--- src/rtl/dpr_pkg.sv ---
// rtl/dpr_pkg.sv - shared types and widths for the dpr host-side access sequencer
package dpr_pkg;

    localparam int DPR_AW     = 10;
    localparam int DPR_DW     = 16;
    localparam int PERR_CNT_W = 8;
    localparam int LAT_CNT_W  = 3;

    typedef enum logic [2:0] {
        ST_IDLE,
        ST_WRITE,
        ST_RD_ADDR,
        ST_RD_WAIT,
        ST_RSP
    } dpr_state_e;

endpackage

--- src/rtl/dpr_parity_chk.sv ---
// rtl/dpr_parity_chk.sv - even-parity mismatch check on RAM read data
module dpr_parity_chk
    import dpr_pkg::*;
#(
    parameter int DW = DPR_DW
) (
    input  logic [DW-1:0] data,
    input  logic          parity,
    output logic          mismatch
);

    // Even parity: the stored bit must equal the XOR of the data bits.
    assign mismatch = (parity != (^data));

endmodule

--- src/rtl/dpr_host_master.sv ---
// rtl/dpr_host_master.sv - request/response sequencer driving the dual-port RAM strobes
module dpr_host_master
    import dpr_pkg::*;
#(
    parameter int RD_LAT = 2,
    parameter int AW     = DPR_AW,
    parameter int DW     = DPR_DW
) (
    input  logic                  clk1,
    input  logic                  rst,
    input  logic                  req_valid,
    output logic                  req_ready,
    input  logic                  req_wr,
    input  logic [AW-1:0]         req_addr,
    input  logic [DW-1:0]         req_wdata,
    output logic                  rsp_valid,
    input  logic                  rsp_ready,
    output logic [DW-1:0]         rsp_rdata,
    output logic                  rsp_perr,
    output logic [PERR_CNT_W-1:0] perr_cnt,
    output logic [DW-1:0]         mem_din,
    output logic [AW-1:0]         mem_addr,
    output logic                  mem_wr_en,
    output logic                  mem_rd_en,
    output logic                  mem_blk_sel,
    output logic                  mem_addr_en,
    output logic                  mem_dout_en,
    input  logic [DW-1:0]         mem_dout,
    input  logic                  mem_parity_out
);

    localparam logic [LAT_CNT_W-1:0] LAT_LOAD = LAT_CNT_W'(RD_LAT - 1);
    localparam logic [PERR_CNT_W-1:0] PERR_MAX = '1;

    dpr_state_e             state_q, state_d;
    logic [LAT_CNT_W-1:0]   lat_cnt_q;
    logic [AW-1:0]          addr_q;
    logic [DW-1:0]          din_q;
    logic                   accept;
    logic                   sample;
    logic                   par_mismatch;

    dpr_parity_chk #(.DW(DW)) u_parity_chk (
        .data     (mem_dout),
        .parity   (mem_parity_out),
        .mismatch (par_mismatch)
    );

    // The address/data registers only load on accept, so the RAM pins
    // change only when a new access is launched.
    assign mem_addr = addr_q;
    assign mem_din  = din_q;

    always_comb begin
        state_d     = state_q;
        req_ready   = 1'b0;
        rsp_valid   = 1'b0;
        mem_wr_en   = 1'b0;
        mem_rd_en   = 1'b0;
        mem_blk_sel = 1'b0;
        mem_addr_en = 1'b0;
        mem_dout_en = 1'b0;
        accept      = 1'b0;
        sample      = 1'b0;
        case (state_q)
            ST_IDLE: begin
                req_ready = ~rst;
                if (req_valid) begin
                    accept  = 1'b1;
                    state_d = req_wr ? ST_WRITE : ST_RD_ADDR;
                end
            end
            ST_WRITE: begin
                mem_blk_sel = 1'b1;
                mem_addr_en = 1'b1;
                mem_wr_en   = 1'b1;
                state_d     = ST_IDLE;
            end
            ST_RD_ADDR: begin
                mem_blk_sel = 1'b1;
                mem_addr_en = 1'b1;
                mem_rd_en   = 1'b1;
                state_d     = ST_RD_WAIT;
            end
            ST_RD_WAIT: begin
                mem_blk_sel = 1'b1;
                mem_rd_en   = 1'b1;
                mem_dout_en = 1'b1;
                if (lat_cnt_q == '0) begin
                    sample  = 1'b1;
                    state_d = ST_RSP;
                end
            end
            ST_RSP: begin
                rsp_valid = 1'b1;
                if (rsp_ready) begin
                    state_d = ST_IDLE;
                end
            end
            default: state_d = ST_IDLE;
        endcase
    end

    always_ff @(posedge clk1) begin
        if (rst) begin
            state_q   <= ST_IDLE;
            lat_cnt_q <= '0;
            addr_q    <= '0;
            din_q     <= '0;
            rsp_rdata <= '0;
            rsp_perr  <= 1'b0;
            perr_cnt  <= '0;
        end else begin
            state_q <= state_d;
            if (accept) begin
                addr_q <= req_addr;
                if (req_wr) begin
                    din_q <= req_wdata;
                end
            end
            if (state_q == ST_RD_ADDR) begin
                lat_cnt_q <= LAT_LOAD;
            end else if (state_q == ST_RD_WAIT && lat_cnt_q != '0) begin
                lat_cnt_q <= lat_cnt_q - 1'b1;
            end
            if (sample) begin
                rsp_rdata <= mem_dout;
                rsp_perr  <= par_mismatch;
                if (par_mismatch && perr_cnt != PERR_MAX) begin
                    perr_cnt <= perr_cnt + 1'b1;
                end
            end
        end
    end

endmodule

--- config.mk ---
export PLATFORM = ihp-sg13g2
export DESIGN_NAME = dpr_host_master
export DESIGN_NICKNAME = d
export VERILOG_FILES = /design/src/rtl/dpr_pkg.sv /design/src/rtl/dpr_parity_chk.sv /design/src/rtl/dpr_host_master.sv
export SDC_FILE = /design/constraint.sdc
export NUM_CORES = 1
export LEC_CHECK = 0
export ABC_AREA = 1
export BUFFER_PORTS_ARGS = -buffer_cell sg13g2_buf_4
export CAP_MARGIN = 20
export CORE_MARGIN = 20
export CORE_UTILIZATION = 51
export DETAILED_ROUTE_END_ITERATION = 16
export GPL_ROUTABILITY_DRIVEN = 1
export PLACE_DENSITY_LB_ADDON = 0.3
export SYNTH_ARGS = -nofsm -noshare
export SYNTH_HDL_FRONTEND = slang
export SYNTH_HIERARCHICAL = 1
export SYNTH_SLANG_ARGS = --single-unit
--- constraint.sdc ---
create_clock -name clk1 -period 1.4 [get_ports clk1]
set_input_delay 0.14 -clock clk1 [delete_from_list [all_inputs] [get_ports clk1]]
set_output_delay 0.14 -clock clk1 [all_outputs]
set_load 0.1 [all_outputs]
### Yosys cells after proc, flatten, opt, wreduce, memory -nomap -nowiden

Index checks and enable logic that the tools add are counted.

| word-level totals | value |
|---|---|
| register bits after elaboration | 57 |
| word-level logic and storage cells | 52 |

| cells by class | value |
|---|---|
| add/subtract/negate cells | 2 |
| eq/ne operators | 9 |
| multiplexer cells | 18 |
| bitwise operators | 1 |
| reductions and logical operators | 14 |

Operator list:

| operator | number |
|---|---|
| $reduce_xor A16 Y1 | 1 |
| $mux W1 | 13 |
| $pmux W3 S4 | 1 |
| $mux W3 | 3 |
| $add A8 B1 Y8 const B | 1 |
| $ne A8 B8 Y1 const B | 1 |
| $eq A3 B2 Y1 const B | 2 |
| $logic_not A3 Y1 | 2 |
| $ne A2 B2 Y1 const B | 3 |
| $reduce_or A2 Y1 | 3 |
| $reduce_and A2 Y1 | 2 |
| $eq A3 B1 Y1 const B | 1 |
| $eq A3 B3 Y1 const B | 1 |
| $reduce_and A3 Y1 | 1 |
| $reduce_bool A3 Y1 | 1 |
| $reduce_or A3 Y1 | 1 |
| $sub A3 B1 Y3 const B | 1 |
| $logic_and A1 B1 Y1 | 2 |
| $mux W2 | 1 |
| $reduce_bool A2 Y1 | 1 |
| $ne A1 B1 Y1 | 1 |
| $not A1 Y1 | 1 |

### Longest topological paths before layout

Gate-level depths: netlist of run 1.

| logic depth | value |
|---|---|
| depth after elaboration | 4 |
| depth in mapped cells | 17 |

### By module

Netlist of run 1, hierarchy kept.

By module, submodules not included:

| module | instances | cells each | area an instance (um^2) | seq. area each (um^2) |
|---|---|---|---|---|
| dpr_host_master | 1 | 289 | 4686.6 | 2792.4 |
| dpr_parity_chk | 1 | 32 | 317.5 | 0.0 |

### Worst setup path before layout of run 1

No wires, ideal clock.

| timing path | value |
|---|---|
| kind | register to register |
| start | reg state_q[2] |
| end | reg state_q[0] |
| setup time | 0.124 ns |
| arrival time | 1.708 ns |
| required time | 1.276 ns |
| path slack | -0.433 ns |
| cell stages (with the launch flop) | 8 |
| clock period less this slack | 1.833 ns |
| cells stage by stage | dfrbpq_1 -> inv_1 -> nor3_1 -> nor2b_1 -> inv_1 -> o21ai_1 -> a21oi_1 -> a21oi_1 |

| between the ends | value |
|---|---|
| word-level cells in the longest chain between the ends | 3 |
| elaborated cells between the ends (all ways) | 9 |
| classes of those cells | 6 x eq/ne; 1 x mux; 2 x reduce/logical |

RTL lines:

| item | RTL line | RTL |
|---|---|---|
| start: declaration | dpr_host_master.sv:35 | `dpr_state_e state_q, state_d;` |
| start signal: assignment | dpr_host_master.sv:114 | `state_q <= state_d;` |
| $eq A3 B2 Y1 (tied with other cells) | dpr_host_master.sv:65 | `case (state_q)` |
| $ne A2 B2 Y1 (no line) | -- |  |
| $reduce_and A3 Y1 (no line) | -- |  |

Parallel ways exist; a longest one is shown, timed or not.
A chain may end at the register's enable or synchronous reset.

### Worst setup path in the final report of run 1

| timing path | value |
|---|---|
| start | reg state_q[2] |
| end | reg din_q[1], in the netlist mem_din[1] |

| between the ends | value |
|---|---|
| word-level cells in the longest chain between the ends | 3 |

RTL lines:

| item | RTL line | RTL |
|---|---|---|
| $logic_not A3 Y1 | dpr_host_master.sv:65 |  |
| $mux W1 | dpr_host_master.sv:65 |  |
| $reduce_and A2 Y1 (no line) | -- |  |
| end signal: assignment | dpr_host_master.sv:118 | `din_q <= req_wdata;` |
| end: declaration | dpr_host_master.sv:38 | `logic [DW-1:0] din_q;` |

No other way between the ends.

==> out/metrics.csv, run 1 <==
metric,value,unit
status,finished with violations,
violations,max-fanout violations,
synth_ff_type,dfrbpq_1,
synth_cell_types,23,
rsz0062_at_grt,false,
viasPerCell,5.20,
synthTopCellsByArea,"dfrbpq_1, a21oi_1, o21ai_1, inv_1, xnor2_1",
hold_violations,0,
relSlewSlack,0.879,
hold_path.class,in2reg,
coreArea,9340,sq um
synthCells,321,
drv_fanout,1,
antenna-diode-count,0,
start_util,0.536,
cts_buffers,17,
postCtsSetupBuffers,0,
n_fill_cell,340,
port_buffers,105,
drt-initial-drc-count,256,
ir_worst_vdd,8320,uV
post-place-cells,496,
grt_pass1_wl,19.6,mm
grt_usage,0.0930,
regArea,2800,sq um
yosysTopAreaCell,dfrbpq_1,
period_minus_slack,1.25,ns
leakage,170,nW
max_cap_violations,0,
dr.pass1.iters,6,
max-clock-path-buffers,2,
seq_area_frac_synth,0.558,
io-pin-count,106,
finalMaxSlewViolations,0,
powerDensity,672,nW/um^2
synth.most_common_cell,inv_1,
taps,0,
worst_pin_slew,0.304,ns
critPathKind,reg2reg,
die_w,139,um
finClkSkew,0.00312,ns
ys_ff_latch,57,
antenna_found_initial,0,
vias,2796,
die_area,19300,sq um
netlist_top_cells_count,"inv_1, a21oi_1, dfrbpq_1",
route.detailed.drc,0,
required,1.59,ns
hpwl,9.15,mm
period_share,0.896,
wirelength,12.8,mm
max_freq,797,MHz
post_drt_wl_per_cell,23.8,um
drive_gt1_frac,0.271,
synth-warning-count,4,
place.gp.congestion,0.548,
area_delta_synth_final,56.0,%
drt.antenna.violating_nets,0,
htree_num_levels,4,
stdcell_count,538,
cts.sinks,57,
setup_viol,0,
syn_avg_cell_area,15.6,sq um
fin_util,0.836,
syn-cell-area,5000,sq um
clk_pin_slew,0.03,ns
wl_metal3,4.98,mm
synth_top_area_share,0.558,
cp.arrival,1.44,ns
worstSetupEndpointType,flop,
grt_max_degree,17,
fp.dieH,139,um
layout.nets,581,
cp-start-kind,flop,
cts_tree,done,
wirelength_metal2,7.17,mm
cts-root-buf,buf_4,
crit_path_max_fanout,7,
clk_latency,0.32,ns
multiInputGateArea,1770,sq um
grt.overflow.total,0,
wl_metal4,632,um
num_rows,25,
first_global_vias,2799,
==> flip-flops by register name, summed over array words and instances, names as in the netlist <==
register,cells
mem_din,16
perr_cnt,8
lat_cnt_q,3
state_q,3
rsp_rdata,16
rsp_perr,1
mem_addr,10
==> cell type report <==
type	count	share of cell area
inverters	63	0.0446
flip-flops and latches	57	0.358
clock buffers	17	0.0502
clock inverters	7	0.00488
tie cells	57	0.0530
repair buffers	151	0.263
multi-input cells	186	0.226
==> power by group <==
group	switching (mW)	internal [mW]
clock	0.488	0.873
sequential	0.0768	2.43
combinational	0.967	0.414
total	1.53	3.71
==> through the flow <==
stage | hold WS, ns | total power [mW] | setup slack (ns) | setup TNS (ns) | area (sq um)
global placement | 0.275 | 3.82 | 0.0443 | 0 | 7070
finish | 0.0176 | 5.24 | 0.146 | 0 | 7810
global route | 0.00531 | 5.43 | 0.0230 | 0 | 7810
detailed placement | 0.280 | 3.85 | -0.0219 | -0.0219 | 7070
floorplan | 0.239 | 3.43 | -0.172 | -2.44 | 5440
CTS | 0.00575 | 5.23 | 0.129 | 0 | 7780
==> routing by layer <==
metal / GRT usage / part of all wire / vias to the layer above
Metal3: 0.128 / 0.39 / 94
Metal2: 0.257 / 0.56 / 1237
Metal1: - / - / 1459
Metal5: 0 / 0.0014 / -
Metal4: 0.00337 / 0.049 / 6
==> layout by cell type (no fill, tap or decap), types with 3 or more instances in the layout <==
cell           count
a21oi_1           57
buf_1             21
buf_2              5
buf_4            107
buf_8             17
dfrbpq_1          55
dlygate4sd3_1     18
inv_1             67
inv_2              3
nand2_1           19
nand2_2            6
nand3_1           17
nor2_1            11
nor3_1             4
nor3_2             3
o21ai_1           46
tiehi             57
xnor2_1           14
==> worst max-delay path, cell delays in order (launching register included) <==
cell	delay, ns
dfrbpq_1	0.22
inv_1	0.08
nand2_1	0.10
inv_1	0.10
nand2_2	0.08
nor2_2	0.10
buf_4	0.14
buf_1	0.11
o21ai_1	0.09
a21oi_1	0.09
==> timing repair <==
action / in CTS / in global routing
hold buffers: 17 / 1
endpoints found under the setup margin: 0 / 2
gates resized for setup: 0 / 2
hold endpoints to repair: 18 / 1
==> cell families (layout without fill, tap and decap cells) <==
logic type	Yosys count	count (layout)	share of synthesized area
AOI/OAI and AO/OA	103	103	0.187
buffers and inverters	77	238	0.0914
and+or+nand+nor	67	67	0.116
DFF	57	57	0.558
xor gates and xnor gates	16	16	0.0464
other	1	57	0.00145
==> final timing paths <==
kind / startpoint / endpoint / slack (ns) / cells after the start
min: req_addr[7] / mem_addr[7]$_SDFFE_PP0P_ / 0.02 / 3
max reg2reg: state_q[2]$_SDFFE_PP0P_ / mem_din[1]$_SDFFE_PP0P_ / 0.15 / 9
min reg2reg: rsp_rdata[8]$_SDFFE_PP0P_ / rsp_rdata[8]$_SDFFE_PP0P_ / 0.29 / 2
max: state_q[2]$_SDFFE_PP0P_ / mem_din[1]$_SDFFE_PP0P_ / 0.15 / 9
(Power assumes the default switching activity.)
==> run 2: changes to the inputs <==
CORE_ASPECT_RATIO = 0.9   (was not set)
==> run 2 against run 1 <==
Compared with the run above:
- the run still ends with max-fanout violations unresolved
- wire length rose by 6.0%
- non-clock buffer count rose by 1
- maximum frequency is 8.4% lower
- global-route usage is 0.28 points higher
- total power grew 0.23%
- via count is 1.6% higher
- register-to-register slack lost 0.11 ns
- setup slack worse by 0.11 ns
- final cell count is 0.19% higher
- die area about the same
==> out/metrics.csv, run 2 (synthesized netlist as in run 1, its figures left out) <==
metric,value,unit
status,finished with violations,
violations,max-fanout violations,
path_buf_inv,3,
critPathKind,reg2reg,
cts-root-buf,buf_4,
port_buffers,105,
reg2reg_slack,0.03,ns
max_freq,730,MHz
crit_path_max_fanout,6,
clk_latency,0.33,ns
p_switching,1.55,mW
hold_path.class,in2reg,
place.gp.congestion,0.568,
taps,0,
viasPerCell,5.27,
first_global_vias,2912,
stdcell_count,539,
relSlewSlack,0.926,
antenna_found_initial,0,
fin_util,0.826,
drt.antenna.violating_nets,0,
finalMaxSlewViolations,0,
wirelength_metal2,7.67,mm
cts.sinks,57,
fin_total_pwr,5.26,mW
period_minus_slack,1.37,ns
cp-start-kind,flop,
place_ws,-0.0624,ns
regArea,2800,sq um
die_w,144,um
clk_pin_slew,0.03,ns
num_rows,24,
swShare,0.294,
place_area,7060,sq um
ff2ff_path_depth,8,
power_frac_seq,0.476,
ir_worst_vdd,6470,uV
worst_pin_slew,0.186,ns
wl_metal4,737,um
die_area,19300,sq um
worstSetupEndpointType,flop,
fp.dieH,134,um
setup_viol,0,
grt_pass1_wl,20.3,mm
setup_ws,0.0309,ns
busiest_layer,Metal2,
pwr-share-clk,0.260,
cts_tree,done,
drv_fanout,1,
cts_buffers,17,
wl_metal3,5.15,mm
critical-path-top-delay-family,simple AND/OR/NAND/NOR gates,
max-clock-path-buffers,2,
grt_usage,0.0958,
r2r-start,state_q[2]$_SDFFE_PP0P_,
grt.overflow.total,0,
worstPathCellList,"inv_1, nand2_1, inv_1, nand2_1, nor2_2, buf_1, o21ai_1, a21oi_1",
hpwl,9.29,mm
setup-tns-final,0,ns
route.detailed.drc,0,
min_from,req_addr[9],
n_fill_cell,348,
hold_depth,3,
fin_area,7810,sq um
wirelength,13.6,mm
start_util,0.530,
coreArea,9450,sq um
finClkSkew,0.00488,ns
drive_gt1_frac,0.263,
powerDensity,673,nW/um^2
cp.arrival,1.55,ns
layout.nets,582,
multiInputGateArea,1760,sq um
cpPeakStageDelay,0.22,ns
hold_violations,0,
required,1.58,ns
vias,2841,
dr.pass1.iters,4,
area_delta_synth_final,56.0,%
grt_max_degree,17,
post_drt_wl_per_cell,25.2,um
io-pin-count,106,
use_metal2,0.268,
grt_use_metal4,0.00715,
power_frac_comb,0.264,
post-place-cells,495,
htree_num_levels,4,
drt-initial-drc-count,202,
use_metal3,0.129,
power.internal,3.71,mW
worstReg2RegEnd,mem_din[8]$_SDFFE_PP0P_,
holdPathEnd,mem_addr[9]$_SDFFE_PP0P_,
max_cap_violations,0,
layout_common_cells,"buf_4, inv_1, a21oi_1, tiehi, dfrbpq_1",
whs,0.0203,ns
critPathSlowestCell,dfrbpq_1,
period_share,0.978,
leakage,175,nW
mostFrequentLayoutCell,buf_4,
antenna-diode-count,0,
[run 2: cell count changes in the layout (fill, tap and decap cells not counted), sizes merged]
cell / change
buf: +1
[run 2: worst max-delay path by stage]
stage	from	endpoint	slack [ns]	cells past startpoint
2_1_floorplan	state_q[0]$_SDFFE_PP0P_	perr_cnt[0]$_SDFFE_PP0P_	-0.17	9
3_3_place_gp	mem_dout[4]	perr_cnt[0]$_SDFFE_PP0P_	0.03	11
3_5_place_dp	mem_dout[9]	perr_cnt[5]$_SDFFE_PP0P_	-0.06	15
4_1_cts	state_q[2]$_SDFFE_PP0P_	mem_din[15]$_SDFFE_PP0P_	0.11	8
5_1_grt	state_q[2]$_SDFFE_PP0P_	mem_din[8]$_SDFFE_PP0P_	-0.04	8
6_report	state_q[2]$_SDFFE_PP0P_	mem_din[8]$_SDFFE_PP0P_	0.03	8
[run 2: timing repair]
item                                   CTS  global route
setup endpoints to repair                0            12
gates resized for setup                  0             1
setup buffers                            0             2
hold buffers                            17             1
endpoints found under the hold margin   18             1
[run 2: layout make-up]
cell class                 instances  share of cell area
timing repair buffer             152               0.263
sequential                        57               0.358
tie                               57              0.0530
clock inverter                     7             0.00488
inverter                          63              0.0446
multi-input combinational        186               0.226
clock buffer                      17              0.0502
[run 2: layer usage]
metal   up-vias  part of all wire
Metal1     1457                 -
Metal2     1276              0.57
Metal3      106              0.38
Metal4        2             0.054
Metal5        -           0.00074
[run 2: power by group through the flow]
stage	registers, mW	logic, mW	clock network (mW)
after detailed placement	2.52	1.32	0
final	2.50	1.39	1.36
after floorplan	2.98	0.447	0
after global routing	2.51	1.46	1.45
after global placement	2.51	1.30	0
after CTS	2.50	1.36	1.37
[run 2: worst min-delay path, delay by kind of cell]
family / cells / cell delay (ns)
AOI/OAI and AO/OA: 2 / 0.12
buffers and inverters: 1 / 0.06
==> run 3: changes to the inputs <==
CORE_ASPECT_RATIO = not set   (was 0.9)
MAX_ROUTING_LAYER = Metal4   (was not set)
==> run 3 against run 2 <==
Compared with the run above:
- utilization up 0.95 points
- sequential power hardly changed
- setup slack better by 0.099 ns
- clock power hardly changed
- first-iteration DRC count up 6.9%
- die area barely moved
- design area barely moved
- critical path depth increased by 1
- the flow still finishes with violations (max-fanout violations)
- highest routed layer is now Metal4
- via count fell by 2.0%
- sequential cell count did not move
==> out/metrics.csv, run 3 (synthesized netlist as in run 1, its figures left out) <==
metric,value,unit
cp.arrival,1.46,ns
cts-root-buf,buf_4,
worstSetupEndpointType,flop,
ff2ff_path_depth,9,
hpwl,9.15,mm
io-pin-count,106,
dr.pass1.iters,4,
whs,0.0146,ns
finalMaxSlewViolations,0,
critPathKind,reg2reg,
post_drt_wl_per_cell,23.8,um
fin_area,7810,sq um
viasPerCell,5.18,
drive_gt1_frac,0.271,
relSlewSlack,0.876,
powerDensity,673,nW/um^2
drv_fanout,1,
place_area,7070,sq um
vias,2785,
required,1.59,ns
hold_violations,0,
wirelength,12.8,mm
die_w,139,um
min_from,req_addr[7],
htree_num_levels,4,
area_delta_synth_final,56.0,%
n_fill_cell,340,
holdPathEnd,mem_addr[7]$_SDFFE_PP0P_,
antenna-diode-count,0,
coreArea,9340,sq um
hold_path.class,in2reg,
layout_common_cells,"buf_4, inv_1, a21oi_1, tiehi, dfrbpq_1",
grt_usage,0.129,
cts.sinks,57,
max_cap_violations,0,
finClkSkew,0.00414,ns
grt_pass1_wl,19.7,mm
status,finished with violations,
leakage,170,nW
mostFrequentLayoutCell,buf_4,
num_rows,25,
max_freq,787,MHz
postCtsSetupBuffers,0,
antenna_found_initial,0,
port_buffers,105,
taps,0,
violations,max-fanout violations,
die_area,19300,sq um
drt.antenna.violating_nets,0,
worst_pin_slew,0.311,ns
worstReg2RegEnd,mem_din[1]$_SDFFE_PP0P_,
reg2reg_slack,0.13,ns
cts_tree,done,
rsz0062_at_grt,false,
layout.nets,581,
fp.dieH,139,um
grt_max_degree,17,
drt-initial-drc-count,216,
ir_worst_vdd,8350,uV
clk_latency,0.32,ns
cts_buffers,17,
cp-start-kind,flop,
route.detailed.drc,0,
start_util,0.536,
r2r-start,state_q[2]$_SDFFE_PP0P_,
first_global_vias,2819,
place.gp.congestion,0.684,
clk_pin_slew,0.03,ns
period_share,0.907,
period_minus_slack,1.27,ns
hold_depth,3,
max-clock-path-buffers,2,
crit_path_max_fanout,7,
setup_viol,0,
grt.overflow.total,0,
==> run 3: cell count changes in the layout (fill, tap and decap cells not counted) <==
cell / previous run / this run
nand2_1: 20 / 19
buf_2: 2 / 5
nand2_2: 5 / 6
buf_1: 25 / 21
==> run 3: power by group <==
| group | switching [mW] | internal [mW] |
|---|---|---|
| combinational | 0.969 | 0.414 |
| sequential | 0.0769 | 2.43 |
| clock | 0.494 | 0.873 |
==> run 3: per-layer routing <==
layer	wire length, um	vias to the layer above	track usage
Metal1	-	1457	-
Metal2	7190	1233	0.256
Metal3	5010	95	0.128
Metal4	602	0	0.00337
Metal5	0	-	-
==> run 3: what timing repair did <==
item                                   in CTS  in global routing
resized for setup                           0                  2
endpoints found under the hold margin      18                  1
setup endpoints to repair                   0                  2
hold buffers                               17                  1
==> run 3: final cells by class <==
| class | count | area [sq um] | area share |
|---|---|---|---|
| flip-flops and latches | 57 | 2800 | 0.358 |
| repair buffers | 151 | 2050 | 0.263 |
| multi-input cells | 186 | 1770 | 0.226 |
| tie cells | 57 | 414 | 0.0530 |
| clock buffers | 17 | 392 | 0.0502 |
| inverters | 63 | 348 | 0.0446 |
| clock inverters | 7 | 38.1 | 0.00488 |
==> run 3: critical path, cell delays in order, from the launching register on <==
cell and delay [ns]:
dfrbpq_1 0.22, inv_1 0.08, nand2_1 0.10, inv_1 0.10, nand2_2 0.09, nor2_2 0.11, buf_4 0.14, buf_1 0.11
o21ai_1 0.09, a21oi_1 0.10
==> run 3: how the worst max path moves through the flow <==
stage / startpoint / to / slack [ns] / cells after the start
finish: state_q[2]$_SDFFE_PP0P_ / mem_din[1]$_SDFFE_PP0P_ / 0.13 / 9
global route: state_q[2]$_SDFFE_PP0P_ / mem_din[15]$_SDFFE_PP0P_ / 0.02 / 9
CTS: state_q[2]$_SDFFE_PP0P_ / mem_din[11]$_SDFFE_PP0P_ / 0.13 / 9
detailed placement: mem_dout[3] / perr_cnt[3]$_SDFFE_PP0P_ / -0.02 / 10
global placement: mem_dout[3] / perr_cnt[0]$_SDFFE_PP0P_ / 0.04 / 11
floorplan: state_q[0]$_SDFFE_PP0P_ / perr_cnt[0]$_SDFFE_PP0P_ / -0.17 / 9
==> run 3: metrics by stage <==
stage	cells	total power [mW]	utilization	worst slack (ns)	TNS, ns
floorplan	377	3.43	-	-0.172	-2.44
global placement	496	3.82	0.757	0.0443	0
detailed placement	496	3.85	0.757	-0.0219	-0.0219
CTS	537	5.23	0.833	0.129	0
global route	538	5.43	0.836	0.0234	0
finish	538	5.25	0.836	0.130	0
